## src/rtl/pipeline_pkg.sv

```systemverilog
// Shared pipeline definitions: ID/EX and EX/MEM word layouts, ALU codes, execute FSM states.
// Latency: n/a (types and constants only).
// Backpressure: n/a.
package pipeline_pkg;

  localparam int DATA_W  = 32;
  localparam int REG_W   = 5;
  localparam int IDEX_W  = 120;
  localparam int EXMEM_W = 75;

  // ALUOp encodings from the decode stage
  localparam logic [1:0] ALUOP_ADD   = 2'b00;  // load/store address
  localparam logic [1:0] ALUOP_SUB   = 2'b01;  // branch compare
  localparam logic [1:0] ALUOP_RTYPE = 2'b10;  // decode funct
  localparam logic [1:0] ALUOP_ADDI  = 2'b11;  // immediate add

  // R-type funct codes
  localparam logic [5:0] FUNCT_ADD = 6'h20;
  localparam logic [5:0] FUNCT_SUB = 6'h22;
  localparam logic [5:0] FUNCT_AND = 6'h24;
  localparam logic [5:0] FUNCT_OR  = 6'h25;
  localparam logic [5:0] FUNCT_NOR = 6'h27;
  localparam logic [5:0] FUNCT_SLT = 6'h2A;
  localparam logic [5:0] FUNCT_MUL = 6'h18;

  // Multiplier step index whose completion ends the multiply
  localparam logic [4:0] MUL_LAST_STEP = 5'd31;

  typedef enum logic [1:0] {
    ST_IDLE = 2'd0,
    ST_BUSY = 2'd1,
    ST_DONE = 2'd2
  } ex_state_e;

  // ID/EX word, MSB first: field positions are fixed by this ordering
  typedef struct packed {
    logic              reg_write;   // [119]
    logic              mem_to_reg;  // [118]
    logic              mem_write;   // [117]
    logic              mem_read;    // [116]
    logic [1:0]        alu_op;      // [115:114]
    logic              reg_dst;     // [113]
    logic              alu_src;     // [112]
    logic [5:0]        funct;       // [111:106]
    logic [REG_W-1:0]  rd;          // [105:101]
    logic [REG_W-1:0]  rt;          // [100:96]
    logic [DATA_W-1:0] imm;         // [95:64]
    logic [DATA_W-1:0] rd2;         // [63:32]
    logic [DATA_W-1:0] rd1;         // [31:0]
  } idex_t;

  // EX/MEM word, MSB first
  typedef struct packed {
    logic              reg_write;   // [74]
    logic              mem_write;   // [73]
    logic              mem_to_reg;  // [72]
    logic              mem_read;    // [71]
    logic [1:0]        rsvd;        // [70:69] always zero
    logic [REG_W-1:0]  wreg;        // [68:64]
    logic [DATA_W-1:0] wdata;       // [63:32]
    logic [DATA_W-1:0] result;      // [31:0]
  } exmem_t;

  // Controls of a multiply captured at issue, replayed when the product lands
  typedef struct packed {
    logic              reg_write;
    logic              mem_write;
    logic              mem_to_reg;
    logic              mem_read;
    logic [REG_W-1:0]  wreg;
    logic [DATA_W-1:0] wdata;
  } mul_ctrl_t;

  localparam exmem_t EXMEM_BUBBLE = '0;

endpackage

```

## src/rtl/seq_multiplier.sv

```systemverilog
// Iterative 32-step shift-add multiplier, low 32 bits of the product.
// Latency: start edge loads operands, then 32 step edges; done_o high the cycle after the last step.
// Backpressure: none; caller must not pulse start_i while busy_o is high.
// Ports: clk, rst_n (sync, active-low), start_i, a_i/b_i operands,
//        busy_o, done_o, product_o (accumulator), count_o (current step index).
module seq_multiplier
  import pipeline_pkg::*;
(
  input  logic              clk,
  input  logic              rst_n,
  input  logic              start_i,
  input  logic [DATA_W-1:0] a_i,
  input  logic [DATA_W-1:0] b_i,
  output logic              busy_o,
  output logic              done_o,
  output logic [DATA_W-1:0] product_o,
  output logic [4:0]        count_o
);

  logic [DATA_W-1:0] acc_q, acc_d;
  logic [DATA_W-1:0] mcand_q, mcand_d;
  logic [DATA_W-1:0] mplier_q, mplier_d;
  logic [4:0]        count_q, count_d;
  logic              busy_q, busy_d;
  logic              done_q, done_d;

  always_comb begin
    acc_d    = acc_q;
    mcand_d  = mcand_q;
    mplier_d = mplier_q;
    count_d  = count_q;
    busy_d   = busy_q;
    done_d   = 1'b0;
    if (start_i) begin
      acc_d    = '0;
      mcand_d  = a_i;
      mplier_d = b_i;
      count_d  = '0;
      busy_d   = 1'b1;
    end else if (busy_q) begin
      if (mplier_q[0]) begin
        acc_d = acc_q + mcand_q;
      end
      // bits shifted past bit 31 cannot reach the low product word
      mcand_d  = mcand_q << 1;
      mplier_d = mplier_q >> 1;
      count_d  = count_q + 5'd1;
      if (count_q == MUL_LAST_STEP) begin
        busy_d = 1'b0;
        done_d = 1'b1;
      end
    end
  end

  always_ff @(posedge clk) begin
    if (!rst_n) begin
      acc_q    <= '0;
      mcand_q  <= '0;
      mplier_q <= '0;
      count_q  <= '0;
      busy_q   <= 1'b0;
      done_q   <= 1'b0;
    end else begin
      acc_q    <= acc_d;
      mcand_q  <= mcand_d;
      mplier_q <= mplier_d;
      count_q  <= count_d;
      busy_q   <= busy_d;
      done_q   <= done_d;
    end
  end

  assign busy_o    = busy_q;
  assign done_o    = done_q;
  assign product_o = acc_q;
  assign count_o   = count_q;

endmodule

```

## src/rtl/execute_stage.sv

```systemverilog
// MIPS execute stage: ALU on the ID/EX word, registered EX/MEM word; mul via iterative multiplier.
// Latency: 1 clock for ALU ops; mul lands 34 edges after presentation (33 bubbles first).
// Backpressure: stall holds upstream while a mul is issued or in progress; downstream gets bubbles.
// Ports: clk, rst_n (sync, active-low), inValid, IDEXReg[119:0] in; stall, EXMEMReg[74:0] out.
module execute_stage
  import pipeline_pkg::*;
(
  input  logic               clk,
  input  logic               rst_n,
  input  logic               inValid,
  input  logic [IDEX_W-1:0]  IDEXReg,
  output logic               stall,
  output logic [EXMEM_W-1:0] EXMEMReg
);

  idex_t             idex;
  logic [DATA_W-1:0] op_b;
  logic [DATA_W-1:0] alu_res;
  logic              is_mul;
  logic [REG_W-1:0]  wreg;
  exmem_t            alu_word;

  ex_state_e         state_q, state_d;
  exmem_t            ex_mem_q, ex_mem_d;
  mul_ctrl_t         held_q, held_d;
  logic              mul_start;

  logic              mul_busy;
  logic              mul_done;
  logic [DATA_W-1:0] mul_product;
  logic [4:0]        mul_count;

  assign idex = IDEXReg;

  // ---------------- combinational ALU and field muxing ----------------
  always_comb begin
    op_b    = idex.alu_src ? idex.imm : idex.rd2;
    alu_res = '0;
    is_mul  = 1'b0;
    case (idex.alu_op)
      ALUOP_ADD, ALUOP_ADDI: alu_res = idex.rd1 + op_b;
      ALUOP_SUB:             alu_res = idex.rd1 - op_b;
      ALUOP_RTYPE: begin
        case (idex.funct)
          FUNCT_ADD: alu_res = idex.rd1 + op_b;
          FUNCT_SUB: alu_res = idex.rd1 - op_b;
          FUNCT_AND: alu_res = idex.rd1 & op_b;
          FUNCT_OR:  alu_res = idex.rd1 | op_b;
          FUNCT_NOR: alu_res = ~(idex.rd1 | op_b);
          FUNCT_SLT: alu_res = {31'd0, $signed(idex.rd1) < $signed(op_b)};
          FUNCT_MUL: is_mul  = 1'b1;
          default:   alu_res = '0;  // unknown funct: zero result, controls still pass
        endcase
      end
      default: alu_res = '0;
    endcase
  end

  assign wreg = idex.reg_dst ? idex.rd : idex.rt;

  always_comb begin
    alu_word            = EXMEM_BUBBLE;
    alu_word.reg_write  = idex.reg_write;
    alu_word.mem_write  = idex.mem_write;
    alu_word.mem_to_reg = idex.mem_to_reg;
    alu_word.mem_read   = idex.mem_read;
    alu_word.wreg       = wreg;
    alu_word.wdata      = idex.rd2;
    alu_word.result     = alu_res;
  end

  // ---------------- multiplier ----------------
  seq_multiplier u_mul (
    .clk       (clk),
    .rst_n     (rst_n),
    .start_i   (mul_start),
    .a_i       (idex.rd1),
    .b_i       (idex.rd2),
    .busy_o    (mul_busy),
    .done_o    (mul_done),
    .product_o (mul_product),
    .count_o   (mul_count)
  );

  // ---------------- FSM: state register ----------------
  always_ff @(posedge clk) begin
    if (!rst_n) begin
      state_q <= ST_IDLE;
    end else begin
      state_q <= state_d;
    end
  end

  // ---------------- FSM: next state ----------------
  always_comb begin
    state_d = state_q;
    case (state_q)
      ST_IDLE: if (inValid && is_mul) state_d = ST_BUSY;
      ST_BUSY: if (mul_busy && (mul_count == MUL_LAST_STEP)) state_d = ST_DONE;
      ST_DONE: state_d = ST_IDLE;
      default: state_d = ST_IDLE;
    endcase
  end

  // ---------------- FSM: outputs ----------------
  always_comb begin
    stall     = 1'b0;
    mul_start = 1'b0;
    ex_mem_d  = EXMEM_BUBBLE;
    held_d    = held_q;
    case (state_q)
      ST_IDLE: begin
        if (inValid) begin
          if (is_mul) begin
            stall     = 1'b1;
            mul_start = 1'b1;
            held_d    = '{reg_write:  idex.reg_write,
                          mem_write:  idex.mem_write,
                          mem_to_reg: idex.mem_to_reg,
                          mem_read:   idex.mem_read,
                          wreg:       wreg,
                          wdata:      idex.rd2};
          end else begin
            ex_mem_d = alu_word;
          end
        end
      end
      ST_BUSY: stall = 1'b1;
      ST_DONE: begin
        // stall stays low here so upstream advances on the product edge
        if (mul_done) begin
          ex_mem_d = '{reg_write:  held_q.reg_write,
                       mem_write:  held_q.mem_write,
                       mem_to_reg: held_q.mem_to_reg,
                       mem_read:   held_q.mem_read,
                       rsvd:       2'b00,
                       wreg:       held_q.wreg,
                       wdata:      held_q.wdata,
                       result:     mul_product};
        end
      end
      default: ex_mem_d = EXMEM_BUBBLE;
    endcase
  end

  // ---------------- EX/MEM and held-control registers ----------------
  always_ff @(posedge clk) begin
    if (!rst_n) begin
      ex_mem_q <= EXMEM_BUBBLE;
      held_q   <= '0;
    end else begin
      ex_mem_q <= ex_mem_d;
      held_q   <= held_d;
    end
  end

  assign EXMEMReg = ex_mem_q;

endmodule

```

## config.mk

```make
export PLATFORM = ihp-sg13g2
export DESIGN_NAME = execute_stage
export DESIGN_NICKNAME = d
export VERILOG_FILES = /design/src/rtl/pipeline_pkg.sv /design/src/rtl/seq_multiplier.sv /design/src/rtl/execute_stage.sv
export SDC_FILE = /design/constraint.sdc
export NUM_CORES = 1
export LEC_CHECK = 0
export BUFFER_PORTS_ARGS = -buffer_cell sg13g2_buf_2
export CAP_MARGIN = 30
export CORE_MARGIN = 22
export CORE_UTILIZATION = 60
export DETAILED_ROUTE_END_ITERATION = 10
export PLACE_DENSITY = 0.83
export SLEW_MARGIN = 25
export SYNTH_ARGS = -nofsm -noshare
export SYNTH_HDL_FRONTEND = slang
export SYNTH_SLANG_ARGS = --single-unit
export TNS_END_PERCENT = 1
```

## constraint.sdc

```tcl
create_clock -name clk -period 3.8 [get_ports clk]
set_input_delay 0.57 -clock clk [delete_from_list [all_inputs] [get_ports clk]]
set_output_delay 0.57 -clock clk [all_outputs]
set_load 0.005 [all_outputs]
```

## ihp-sg13g2_excerpts/config.mk

```make
# From ihp-sg13g2/config.mk (excerpt)
# A value set with ?= is a default, which the design's own settings replace.
export DONT_USE_CELLS += \
sg13g2_lgcp_1 \
sg13g2_sighold \
sg13g2_slgcp_1 \
sg13g2_dfrbp_2
export CORE_MARGIN ?= 17.5
export PLACE_DENSITY ?= 0.65
export MIN_ROUTING_LAYER    ?= Metal2
export MAX_ROUTING_LAYER    ?= Metal5
```

## ihp-sg13g2_excerpts/tech.lef

```lef
# From ihp-sg13g2/lef/sg13g2_tech.lef (excerpt)
LAYER Metal1
  TYPE ROUTING ;
  DIRECTION HORIZONTAL ;
  PITCH 0.42 ;
  WIDTH 0.16 ;
END Metal1
LAYER Metal2
  TYPE ROUTING ;
  DIRECTION VERTICAL ;
  PITCH 0.48 ;
  WIDTH 0.20 ;
END Metal2
LAYER Metal3
  TYPE ROUTING ;
  DIRECTION HORIZONTAL ;
  PITCH 0.42 ;
  WIDTH 0.20 ;
END Metal3
LAYER Metal4
  TYPE ROUTING ;
  DIRECTION VERTICAL ;
  PITCH 0.48 ;
  WIDTH 0.20 ;
END Metal4
LAYER Metal5
  TYPE ROUTING ;
  DIRECTION HORIZONTAL ;
  PITCH 0.42 ;
  WIDTH 0.20 ;
END Metal5
# From ihp-sg13g2/lef/sg13g2_stdcell.lef (excerpt)
SITE CoreSite
  CLASS CORE ;
  SIZE 0.48 BY 3.78 ;
END CoreSite
```

## ihp-sg13g2_excerpts/setRC.tcl

```tcl
# From ihp-sg13g2/setRC.tcl (excerpt)
# Resistance in kohm and capacitance in pF, per um of wire. Final timing uses extracted values instead.
set_layer_rc -layer Metal2 -resistance 2.53519E-03 -capacitance 1.69121E-04
set_layer_rc -layer Metal3 -resistance 1.54329E-03 -capacitance 1.82832E-04
set_layer_rc -layer Metal4 -resistance 6.31424E-04 -capacitance 1.66454E-04
set_layer_rc -layer Metal5 -resistance 6.84051E-04 -capacitance 8.57431E-05
set_wire_rc -signal -resistance 2.07259E-03 -capacitance 1.73072E-04
set_wire_rc -clock -resistance 2.48603E-03 -capacitance 1.44812E-04
```

## ihp-sg13g2_excerpts/cells.lib

```liberty
/* Parts of the Liberty data used for synthesis and timing (excerpt, values as in the source). It
   holds, for a selection of cell families, the type with the most total area after synthesis of run
   1. Some cells of the worst setup path after synthesis of run 1 are included. Delay tables are
   given for some arcs of that path. Of an arc's conditions, only those that set its delay on the
   path are kept. Further tables are examples, with their first few index points only. Everything
   else is left out. */
/* ihp-sg13g2/lib/sg13g2_stdcell_typ_1p20V_25C.lib */
library (sg13g2_stdcell_typ_1p20V_25C) {
  delay_model : table_lookup;
  capacitive_load_unit (1,pf);
  leakage_power_unit : "1pW";
  time_unit : "1ns";
  voltage_unit : "1V";
  input_threshold_pct_fall : 50;
  input_threshold_pct_rise : 50;
  nom_temperature : 25;
  nom_voltage : 1.2;
  output_threshold_pct_fall : 50;
  output_threshold_pct_rise : 50;
  slew_lower_threshold_pct_fall : 20;
  slew_lower_threshold_pct_rise : 20;
  slew_upper_threshold_pct_fall : 80;
  slew_upper_threshold_pct_rise : 80;
  operating_conditions (sg13g2_stdcell_typ_1p20V_25C) {
    process : 1;
    temperature : 25;
    voltage : 1.2;
  }
  power_lut_template (POWER_7x7ds1) {
    variable_1 : input_transition_time;
    variable_2 : total_output_net_capacitance;
  }
  lu_table_template (TIMING_DELAY_7x7ds1) {
    variable_1 : input_net_transition;
    variable_2 : total_output_net_capacitance;
  }
  power_lut_template (passive_POWER_7x1ds1) {
    variable_1 : input_transition_time;
  }
  cell (sg13g2_a21oi_1) {
    area : 9.072;
    cell_leakage_power : 114.477;
    pin (Y) {
      direction : "output";
      function : "!((A1*A2)+B1)";
    }
    pin (A1) {
      direction : "input";
      capacitance : 0.00301392;
    }
    pin (A2) {
      direction : "input";
      capacitance : 0.00304949;
    }
    pin (B1) {
      direction : "input";
      capacitance : 0.00287829;
    }
  }
  cell (sg13g2_a221oi_1) {
    area : 14.5152;
    pin (Y) {
      direction : "output";
      function : "!((A1*A2)+(B1*B2)+C1)";
      timing () {
        related_pin : "A2";
        timing_sense : negative_unate;
        timing_type : combinational;
        when : "(A1 * B1 * !B2 * !C1)";
        cell_rise (TIMING_DELAY_7x7ds1) {
          index_1 ("0.0186, 0.0966, 0.174, 0.3294, 0.6408, 1.263, 2.5074");
          index_2 ("0.001, 0.0234, 0.039, 0.0648, 0.108, 0.18, 0.3");
          values ( \
            "0.118621, 0.318279, 0.455509, 0.682144, 1.06126, 1.69295, 2.74547", \
            "0.148888, 0.349803, 0.48724, 0.714417, 1.09371, 1.72585, 2.77782", \
            "0.16945, 0.373222, 0.510878, 0.738071, 1.11769, 1.74922, 2.80309", \
            "0.200227, 0.415539, 0.554807, 0.782205, 1.16219, 1.79458, 2.84683", \
            "0.241427, 0.486626, 0.633852, 0.867223, 1.24912, 1.88153, 2.93511", \
            "0.2868, 0.592015, 0.759565, 1.01333, 1.41199, 2.05194, 3.10514", \
            "0.339234, 0.742133, 0.949066, 1.24206, 1.68704, 2.36914, 3.44898" \
          );
        }
      }
    }
    pin (A1) {
      direction : "input";
      capacitance : 0.00296655;
    }
    pin (A2) {
      direction : "input";
      capacitance : 0.00300247;
    }
    pin (B1) {
      direction : "input";
      capacitance : 0.00292453;
    }
    pin (B2) {
      direction : "input";
      capacitance : 0.00302059;
    }
    pin (C1) {
      direction : "input";
      capacitance : 0.0028559;
    }
  }
  cell (sg13g2_dfrbpq_1) {
    area : 48.9888;
    cell_leakage_power : 510.516;
    pin (Q) {
      direction : "output";
      function : "IQ";
    }
    pin (CLK) {
      direction : "input";
      capacitance : 0.00276968;
      internal_power () {
        rise_power (passive_POWER_7x1ds1) {
          index_1 ("0.0186, 0.0966, 0.174");
          values ( \
            "0.0110468, 0.0106605, 0.0106869" \
          );
        }
      }
    }
    pin (D) {
      direction : "input";
      capacitance : 0.00141962;
    }
    pin (RESET_B) {
      direction : "input";
      capacitance : 0.00508666;
    }
    ff (IQ,IQN) {
      clear : "RESET_B'";
      clocked_on : "CLK";
      next_state : "D";
    }
  }
  cell (sg13g2_nand2_1) {
    area : 7.2576;
    cell_leakage_power : 81.2456;
    pin (Y) {
      direction : "output";
      function : "!(A*B)";
    }
    pin (A) {
      direction : "input";
      capacitance : 0.00288593;
    }
    pin (B) {
      direction : "input";
      capacitance : 0.00297812;
    }
  }
  cell (sg13g2_nand4_1) {
    area : 10.8864;
    pin (Y) {
      direction : "output";
      function : "!(A*B*C*D)";
      timing () {
        related_pin : "B";
        timing_sense : negative_unate;
        timing_type : combinational;
        cell_fall (TIMING_DELAY_7x7ds1) {
          index_1 ("0.0186, 0.0966, 0.174, 0.3294, 0.6408, 1.263, 2.5074");
          index_2 ("0.001, 0.0234, 0.039, 0.0648, 0.108, 0.18, 0.3");
          values ( \
            "0.0712232, 0.249198, 0.371532, 0.573904, 0.912287, 1.4768, 2.41725", \
            "0.0971045, 0.281225, 0.404159, 0.607289, 0.945852, 1.51009, 2.45048", \
            "0.115536, 0.311595, 0.435433, 0.638403, 0.97753, 1.54208, 2.48256", \
            "0.142168, 0.366828, 0.495835, 0.701153, 1.0408, 1.60588, 2.54714", \
            "0.179651, 0.458491, 0.602686, 0.821321, 1.16821, 1.73442, 2.67545", \
            "0.235331, 0.597597, 0.774187, 1.02576, 1.4034, 1.98936, 2.93715", \
            "0.322433, 0.80121, 1.02814, 1.34115, 1.78887, 2.44142, 3.4374" \
          );
        }
      }
    }
    pin (A) {
      direction : "input";
      capacitance : 0.00287103;
    }
    pin (B) {
      direction : "input";
      capacitance : 0.00301034;
    }
    pin (C) {
      direction : "input";
      capacitance : 0.00302907;
    }
    pin (D) {
      direction : "input";
      capacitance : 0.00299934;
    }
  }
  cell (sg13g2_nor2_1) {
    area : 7.2576;
    cell_leakage_power : 82.9235;
    pin (Y) {
      direction : "output";
      function : "!(A+B)";
      internal_power () {
        related_pin : "B";
        rise_power (POWER_7x7ds1) {
          index_1 ("0.0186, 0.0966, 0.174");
          index_2 ("0.001, 0.0234");
          values ( \
            "0.00214703, 0.00254861", \
            "0.00206685, 0.00230515", \
            "0.00221496, 0.00228389" \
          );
        }
      }
    }
    pin (A) {
      direction : "input";
      capacitance : 0.00304068;
    }
    pin (B) {
      direction : "input";
      capacitance : 0.00291906;
    }
  }
}
```

Use of the excerpt's cells after synthesis of run 1
instances and area
  cell              count  total area (um2)
  dfrbpq_1          219    10,728.5
  nor2_1            278    2,017.6
  nand2_1           269    1,952.3
  a21oi_1           211    1,914.2
  a221oi_1          36     522.5
  nand4_1           11     119.8
  other types (37)  1,115  11,825.3
  all cells         2,139  29,080.2

Worst setup path after synthesis of run 1, arc by arc
OpenSTA, ideal clock, no wires.

launch
  kind = input to register
  arrival at the input port = 0.5700 ns

arcs
  cell      pins      transitions   input transition (ns)  load (pF)  arc delay (ns)  arrival at the output (ns)
  buf_16    A to X    rise to rise  0.0000                 0.0377     0.0542          0.6242
  mux2_2    S to X    rise to fall  0.0225                 0.0084     0.1744          0.7986
  buf_8     A to X    fall to fall  0.0444                 0.0184     0.0815          0.8801
  nor2_2    B to Y    fall to rise  0.0234                 0.0102     0.0607          0.9408
  o21ai_1   A2 to Y   rise to fall  0.0603                 0.0036     0.0632          1.0040
  buf_4     A to X    fall to fall  0.0431                 0.0177     0.0858          1.0898
  a221oi_1  A2 to Y   fall to rise  0.0293                 0.0083     0.1878          1.2776
  nor3_2    A to Y    rise to fall  0.1723                 0.0060     0.0837          1.3613
  a221oi_1  A1 to Y   fall to rise  0.0534                 0.0039     0.1451          1.5065
  buf_4     A to X    rise to rise  0.1184                 0.0153     0.1328          1.6393
  o21ai_1   A2 to Y   rise to fall  0.0369                 0.0092     0.0802          1.7195
  o21ai_1   A1 to Y   fall to rise  0.0810                 0.0039     0.1100          1.8295
  buf_4     A to X    rise to rise  0.0792                 0.0247     0.1229          1.9524
  o21ai_1   A1 to Y   rise to fall  0.0438                 0.0095     0.0919          2.0443
  o21ai_1   A2 to Y   fall to rise  0.0761                 0.0082     0.1322          2.1765
  and4_2    B to X    rise to rise  0.1222                 0.0087     0.2122          2.3887
  nor4_2    A to Y    rise to fall  0.0541                 0.0153     0.0626          2.4513
  o21ai_1   A2 to Y   fall to rise  0.0564                 0.0031     0.0878          2.5392
  nand4_1   B to Y    rise to fall  0.0728                 0.0036     0.1099          2.6491
  buf_4     A to X    fall to fall  0.0844                 0.0137     0.1029          2.7520
  o21ai_1   B1 to Y   fall to rise  0.0278                 0.0089     0.0571          2.8092
  a21oi_2   A1 to Y   rise to fall  0.1242                 0.0022     0.0729          2.8820
  nand3b_1  A_N to Y  fall to fall  0.0452                 0.0030     0.0990          2.9810
  a221oi_1  B2 to Y   fall to rise  0.0544                 0.0014     0.1243          3.1053

end of the path
  arrival time = 3.1053 ns
  data required time = 3.6617 ns
  slack = 0.5564 ns

==> results.py, run 1 <==
metrics = {
    "power": {
        "p_leak_nw": 1140,
        "ir_drop_mv": 3.99,
        "swShare_pct": 19.5,
        "p_switching_mw": 1.12,
        "total_power_mw": 5.77,
        "seq_power_share_pct": 55.2,
        "intPower_mw": 4.65,
        "clkPwrFrac_pct": 32.1,
        "p_per_area_nw_per_um2": 178,
        "p_comb_share_pct": 12.7,
    },
    "worst_setup_path": {
        "endpoint_kind": "flop",
        "rr_startpoint": "u_mul.product_o[3]",
        "crit_arrival_ps": 3650,
        "rr_endpoint": "u_mul.product_o[31]",
        "required_ps": 3960,
        "reg2reg_depth": 18,
        "critPathKind": "in -> reg",
        "critPathLaunchType": "primary input",
        "path_max_fanout": 8,
        "r2r_slack_ps": 680,
    },
    "sta": {
        "relSlewSlack_pct": 79.1,
        "rsz0062_at_grt": "false",
        "fin_tns_setup_ps": 0,
        "fin_skew_ps": 6.80,
        "fin_crit_sh_pct": 91.9,
        "clock.fmax_ghz": 0.286,
        "tightestPinTransition_ps": 524,
        "timing.final.ws_setup_ps": 306,
        "slew_violations": 0,
        "hold_viol": 0,
        "drv_fanout": 0,
        "whs_ps": 302,
        "setup_viol": 0,
        "min_period_ps": 3490,
    },
    "drt": {
        "wirelength_mm": 65.6,
        "drt.antenna.violating_nets": 0,
        "routed_via_density": 6.28,
        "num_vias": 15600,
        "wl_per_cell_um": 26.4,
        "drtPass1Iterations": 5,
        "drt-initial-drc-count": 1181,
        "route.detailed.drc": 0,
    },
    "clock_network": {
        "h-tree-depth": 2,
        "numCtsBuffers": 33,
        "cts.sinks": 219,
        "clock_latency_ps": 310,
        "cts_hold_repair.buffers": 0,
        "cts_tree": "done",
        "cts-root-buf": "buf_8",
        "cts_buffer_depth": 3,
        "path_clk_slew_ps": 30,
    },
    "worst_hold_path": {
        "hp-class": "reg -> reg",
        "holdPathStages": 2,
        "hp-start": "held_q[29]",
        "whs_endpoint": "held_q[29]",
    },
    "grt": {
        "grt_first_pass_wirelength_mm": 101,
        "antenna_found_initial": 0,
        "grt_use_total_pct": 12.1,
        "grt.overflow.total": 0,
        "grt_pass1_vias": 15100,
        "grt_max_degree": 9,
    },
    "logic_synthesis": {
        "synth_simple_gate_area_share_pct": 22.9,
        "synth_xor_area_share_pct": 4.99,
        "synth_comb_area_leader": "simple AND/OR/NAND/NOR gates",
        "seq_area_frac_synth_pct": 36.9,
        "synthCells": 2139,
        "synth_area_sq_um": 29100,
        "ys.flop_type": "dfrbpq_1",
        "synth_compound_area_share_pct": 20.4,
        "ys_warn_count": 1,
        "synth_seq_cells": 219,
        "synthMuxAreaShare_pct": 4.52,
        "postSynthAreaPerCell_sq_um": 13.6,
        "ys_types": 43,
    },
    "die": {
        "die_area_sq_um": 69800,
        "io_pins": 199,
        "tapCellCount": 0,
        "die_w_um": 264,
        "start_util_pct": 60.3,
        "die_h_um": 264,
        "core-area_sq_um": 48200,
        "num_rows": 58,
    },
    "placed_design": {
        "io_buffers": 196,
        "gp_congestion": 0.551,
        "hpwl_mm": 53.7,
        "preCtsSetupSlack_ps": -20.4,
    },
    "cells_and_area": {
        "final_core_util_pct": 67.4,
        "regArea_sq_um": 10700,
        "synthToLayoutAreaGrowth_pct": 11.7,
        "multi_input_area_sq_um": 15300,
        "nFillCells": 2473,
        "antennaDiodeCount": 0,
        "mostFrequentLayoutCells": "nor2_1 (278), nand2_1 (269), dfrbpq_1 (219), tiehi (219), a21oi_1 (211)",
        "final_common_cell": "nor2_1",
        "drive_gt1_share_pct": 10.9,
        "nNetsFinal": 2605,
    },
    "status": {
        "outcome": "completed",
    },
    "job": {
        "drv_cap": 0,
    },
}
-- through the flow --
step                std cells  area [sq um]
floorplan                2358         30700
global placement         2444         31000
detailed placement       2444         31000
CTS                      2478         32500
global route             2481         32500
finish                   2481         32500
-- critical path, stage by stage --
cell and delay, ps:
buf_2 120, buf_2 150, buf_1 160, buf_1 200, buf_2 180, mux2_1 250, nor2_1 180, nor2_1 70
o21ai_1 100, a21oi_1 120, nand2_1 90, nor2_1 50, a21oi_1 90, o21ai_1 100, o21ai_1 180, and4_2 240
nor4_2 80, o21ai_1 100, nand4_1 120, buf_2 110, o21ai_1 70, a21oi_2 80, nand3b_1 110, a221oi_1 150
-- synth_stat cells (19+ instances only) --
master      n  share of area [%]
nor2_1    278                6.9
nand2_1   269                6.7
dfrbpq_1  219                 37
a21oi_1   211                6.6
buf_1     207                5.2
o21ai_1   169                5.3
a22oi_1   122                4.6
inv_1      69                1.3
mux2_1     67                4.2
xnor2_1    62                3.1
nor3_1     59                1.8
a21o_1     43                1.9
nor2b_1    39                1.2
xor2_1     38                1.9
a221oi_1   36                1.8
and2_1     28               0.87
nand2b_1   28               0.87
or2_1      26               0.81
nand3_1    25               0.78
buf_8      23                1.9
buf_2      19               0.59
-- cells by family after synthesis --
group                     after synthesis
AOI/OAI and AO/OA                     587
xor gates and xnor gates              100
buffers and inverters                 342
DFF                                   219
muxes                                  72
other                                   2
and+or+nand+nor                       817
-- layer usage --
metal | GRT usage (%) | vias to the layer above | share of wire, % | routed length, um
Metal1 | - | 7823 | - | -
Metal3 | 18.9 | 732 | 43 | 28300
Metal4 | 1.06 | 11 | 7.6 | 4990
Metal5 | 0 | - | 0.058 | 38
Metal2 | 29.7 | 7017 | 49 | 32200
-- registers in the layout (all words and copies together), names as in the netlist --
name	count
EXMEMReg	73
held_q	41
u_mul.mcand_q	32
u_mul.mplier_q	32
u_mul.product_o	32
u_mul.count_o	5
state_q	2
u_mul.busy_o	1
u_mul.done_o	1
-- how the worst max path moves through the flow --
| stage | startpoint | end | slack (ps) | cells after the start |
|---|---|---|---|---|
| 2_1_floorplan | IDEXReg[112] | EXMEMReg[31] | 560 | 24 |
| 3_3_place_gp | IDEXReg[112] | EXMEMReg[31] | 100 | 23 |
| 3_5_place_dp | IDEXReg[112] | EXMEMReg[31] | -20 | 23 |
| 4_1_cts | IDEXReg[112] | EXMEMReg[31] | 300 | 23 |
| 5_1_grt | IDEXReg[112] | EXMEMReg[31] | 40 | 24 |
| 6_report | IDEXReg[112] | EXMEMReg[31] | 310 | 24 |
-- power by group through the flow --
stage | combinational, mW | sequential [mW] | clock (mW)
after floorplan | 0.538 | 3.21 | 0
after global placement | 0.692 | 3.21 | 0
after detailed placement | 0.712 | 3.21 | 0
after CTS | 0.716 | 3.18 | 1.87
after global routing | 0.807 | 3.18 | 1.94
final | 0.734 | 3.18 | 1.85
-- final cells by class --
class	instances	area share, %
multi-input combinational	1576	47.2
sequential	219	33.0
timing repair buffer	357	9.10
tie	221	4.94
clock buffer	34	4.41
inverter	74	1.27
-- timing repair --
| action | 4_1_cts | 5_1_grt |
|---|---|---|
| resized for setup | 0 | 0 |
| hold endpoints to repair | 0 | 0 |
| setup buffers | 0 | 3 |
| endpoints found under the setup margin | 0 | 1 |
No activity file was read; power rests on OpenSTA's default activity.
==> run 2: changes to the inputs <==
- CAP_MARGIN: 30 -> 25
- CORE_UTILIZATION: 60 -> 61
- PLACE_DENSITY: 0.83 -> 0.84
- SYNTH_HIERARCHICAL: unset -> 1
==> results.py, run 2 <==
metrics = {
    "logic_synthesis": {
        "synth_top_area_share_pct": 35.8,
        "ys.flop_type": "dfrbpq_1",
        "synth_most_common_cell": "nand2_1",
        "synth.area.top_cells": "dfrbpq_1 (36%), nand2_1 (9.4%), a21oi_1 (6.4%)",
        "synth_seq_cells": 219,
        "synth_top_cell_by_area": "dfrbpq_1",
        "synthCells": 2247,
        "seq_area_frac_synth_pct": 35.8,
        "postSynthAreaPerCell_sq_um": 13.3,
        "synth_area_sq_um": 30000,
        "ys_top_cells_by_count": "nand2_1 (390), nor2_1 (244), dfrbpq_1 (219)",
        "ys_types": 42,
        "ys_warn_count": 4,
    },
    "sta": {
        "min_period_ps": 3360,
        "relSlewSlack_pct": 78.8,
        "setup_viol": 0,
        "fin_tns_setup_ps": 0,
        "slew_violations": 0,
        "rsz0062_at_grt": "false",
        "tightestPinTransition_ps": 532,
        "drv_fanout": 0,
        "timing.final.ws_setup_ps": 443,
        "fin_crit_sh_pct": 88.3,
        "hold_viol": 0,
        "fin_skew_ps": 19.5,
        "clock.fmax_ghz": 0.298,
    },
    "die": {
        "tapCellCount": 0,
        "num_rows": 58,
        "core-area_sq_um": 48500,
        "io_pins": 199,
        "die_area_sq_um": 70600,
        "start_util_pct": 61.8,
        "die_w_um": 266,
        "die_h_um": 266,
    },
    "worst_hold_path": {
        "hp-class": "reg -> reg",
        "whs_endpoint": "held_q[8]",
        "hp-start": "held_q[8]",
        "holdPathStages": 2,
    },
    "worst_setup_path": {
        "cp_cell_sequence": "buf_2 -> buf_2 -> buf_2 -> mux2_1 -> nand2_1 -> o21ai_1 -> o21ai_1 -> or3_1 -> o21ai_1 -> nand4_1 -> a221oi_1 -> a21oi_2 -> a221oi_1 -> o21ai_1 -> a21oi_1 -> nor3_1 -> xor2_1 -> a221oi_1 -> nor3_1",
        "worst_path_max_delay_cell": "a221oi_1",
        "r2r_slack_ps": 1520,
        "path_max_fanout": 8,
        "critPathKind": "in -> reg",
        "critPathTopFamily": "compound AO/OA/AOI/OAI gates",
        "cp_num_buf_inv": 3,
        "rr_startpoint": "u_mul/product_o[8]",
        "rr_endpoint": "u_mul/product_o[20]",
        "reg2reg_depth": 12,
        "slowest_delay_ps": 380,
        "crit_arrival_ps": 3540,
        "endpoint_kind": "flop",
        "worst_path_most_repeated_cell": "o21ai_1",
        "required_ps": 3980,
        "critPathLaunchType": "primary input",
    },
    "clock_network": {
        "cts.sinks": 219,
        "numCtsBuffers": 33,
        "h-tree-depth": 2,
        "cts_tree": "done",
        "path_clk_slew_ps": 30,
        "cts_setup_buffers": 0,
        "cts_hold_repair.buffers": 0,
        "cts_buffer_depth": 3,
        "ctsResizeCount": 0,
        "clock_latency_ps": 320,
        "cts-root-buf": "buf_8",
    },
    "placed_design": {
        "preCtsSetupSlack_ps": 242,
        "io_buffers": 196,
        "gp_congestion": 0.546,
        "hpwl_mm": 58.0,
    },
    "cells_and_area": {
        "final_common_cell": "nand2_1",
        "mostFrequentLayoutCells": "nand2_1 (390), nor2_1 (244), dfrbpq_1 (219), tiehi (219), a21oi_1 (210)",
        "nNetsFinal": 2800,
        "largest_reg_flops": 73,
        "drive_gt1_share_pct": 9.68,
        "antennaDiodeCount": 0,
        "synthToLayoutAreaGrowth_pct": 14.5,
    },
    "grt": {
        "antenna_found_initial": 0,
        "grt_pass1_vias": 16200,
        "grt_max_degree": 9,
        "grt_use_total_pct": 13.2,
        "grt_first_pass_wirelength_mm": 111,
        "grt.overflow.total": 0,
    },
    "drt": {
        "routed_via_density": 6.48,
        "route.detailed.drc": 0,
        "drtPass1Iterations": 5,
        "num_vias": 17300,
        "wirelength_mm": 72.1,
        "drt-initial-drc-count": 1357,
        "wl_per_cell_um": 26.9,
        "drt.antenna.violating_nets": 0,
    },
    "power": {
        "p_leak_nw": 1050,
        "p_per_area_nw_per_um2": 169,
        "ir_drop_mv": 4.46,
    },
    "status": {
        "outcome": "completed",
    },
    "job": {
        "drv_cap": 0,
    },
}
[run 2: worst reg2reg max path: stages, from the launching register on]
cell	delay, ps
dfrbpq_1	200
buf_1	200
xnor2_1	160
nor4_2	160
a21oi_1	90
and2_1	120
a221oi_1	290
nor3_2	140
o21ai_1	110
nand4_1	250
or3_1	200
a21oi_2	80
mux2_1	160
[run 2: logic make-up (layout without fill, tap and decap cells)]
| family | count (synthesis) | after routing | share of synthesized area (%) |
|---|---|---|---|
| muxes | 93 | 93 | 5.64 |
| and+or+nand+nor | 946 | 946 | 25.8 |
| other | 3 | 221 | 0.0726 |
| AOI/OAI and AO/OA | 596 | 596 | 20.0 |
| xor gates and xnor gates | 108 | 108 | 5.23 |
| buffers and inverters | 282 | 493 | 7.44 |
| DFF | 219 | 219 | 35.8 |
[run 2: through the flow]
step	power, mW	std cells	hold WS, ps	util [%]	area [sq um]
3_3_place_gp	3.91	2642	283	67.8	32900
6_report	5.81	2676	297	70.7	34300
4_1_cts	5.80	2676	296	70.7	34300
2_1_floorplan	3.71	2465	271	-	31600
5_1_grt	5.97	2676	310	70.7	34300
3_5_place_dp	3.93	2642	288	67.8	32900
[run 2: report_power, final]
part / switching [mW] / internal, mW / total [mW]
combinational: 0.466 / 0.275 / 0.741
clock: 0.682 / 1.20 / 1.88
sequential: 0.0103 / 3.18 / 3.19
total: 1.16 / 4.65 / 5.81
[run 2: worst max path at each step]
| stage | to | depth (start not counted) | slack, ps | start |
|---|---|---|---|---|
| 6_report | EXMEMReg[29] | 19 | 440 | IDEXReg[112] |
| 5_1_grt | EXMEMReg[29] | 18 | 260 | IDEXReg[112] |
| 4_1_cts | EXMEMReg[31] | 19 | 570 | IDEXReg[112] |
| 3_5_place_dp | EXMEMReg[31] | 19 | 240 | IDEXReg[112] |
| 3_3_place_gp | EXMEMReg[31] | 19 | 350 | IDEXReg[112] |
| 2_1_floorplan | EXMEMReg[30] | 19 | 750 | IDEXReg[112] |
[run 2: final cells by class]
class	instances	area, sq um
multi-input cells	1743	17000
tie cells	221	1600
inverters	77	421
fillers	2423	14200
flip-flops and latches	219	10700
repair buffers	382	3130
clock buffers	34	1430
[run 2: layer usage]
layer | global-route usage [%] | routed length, um | part of all wire (%) | up-vias
Metal5 | 0 | 70 | 0.097 | -
Metal4 | 0.895 | 6520 | 9.1 | 11
Metal3 | 19.1 | 29600 | 41 | 957
Metal2 | 34.6 | 35900 | 50 | 7876
Metal1 | - | - | - | 8489
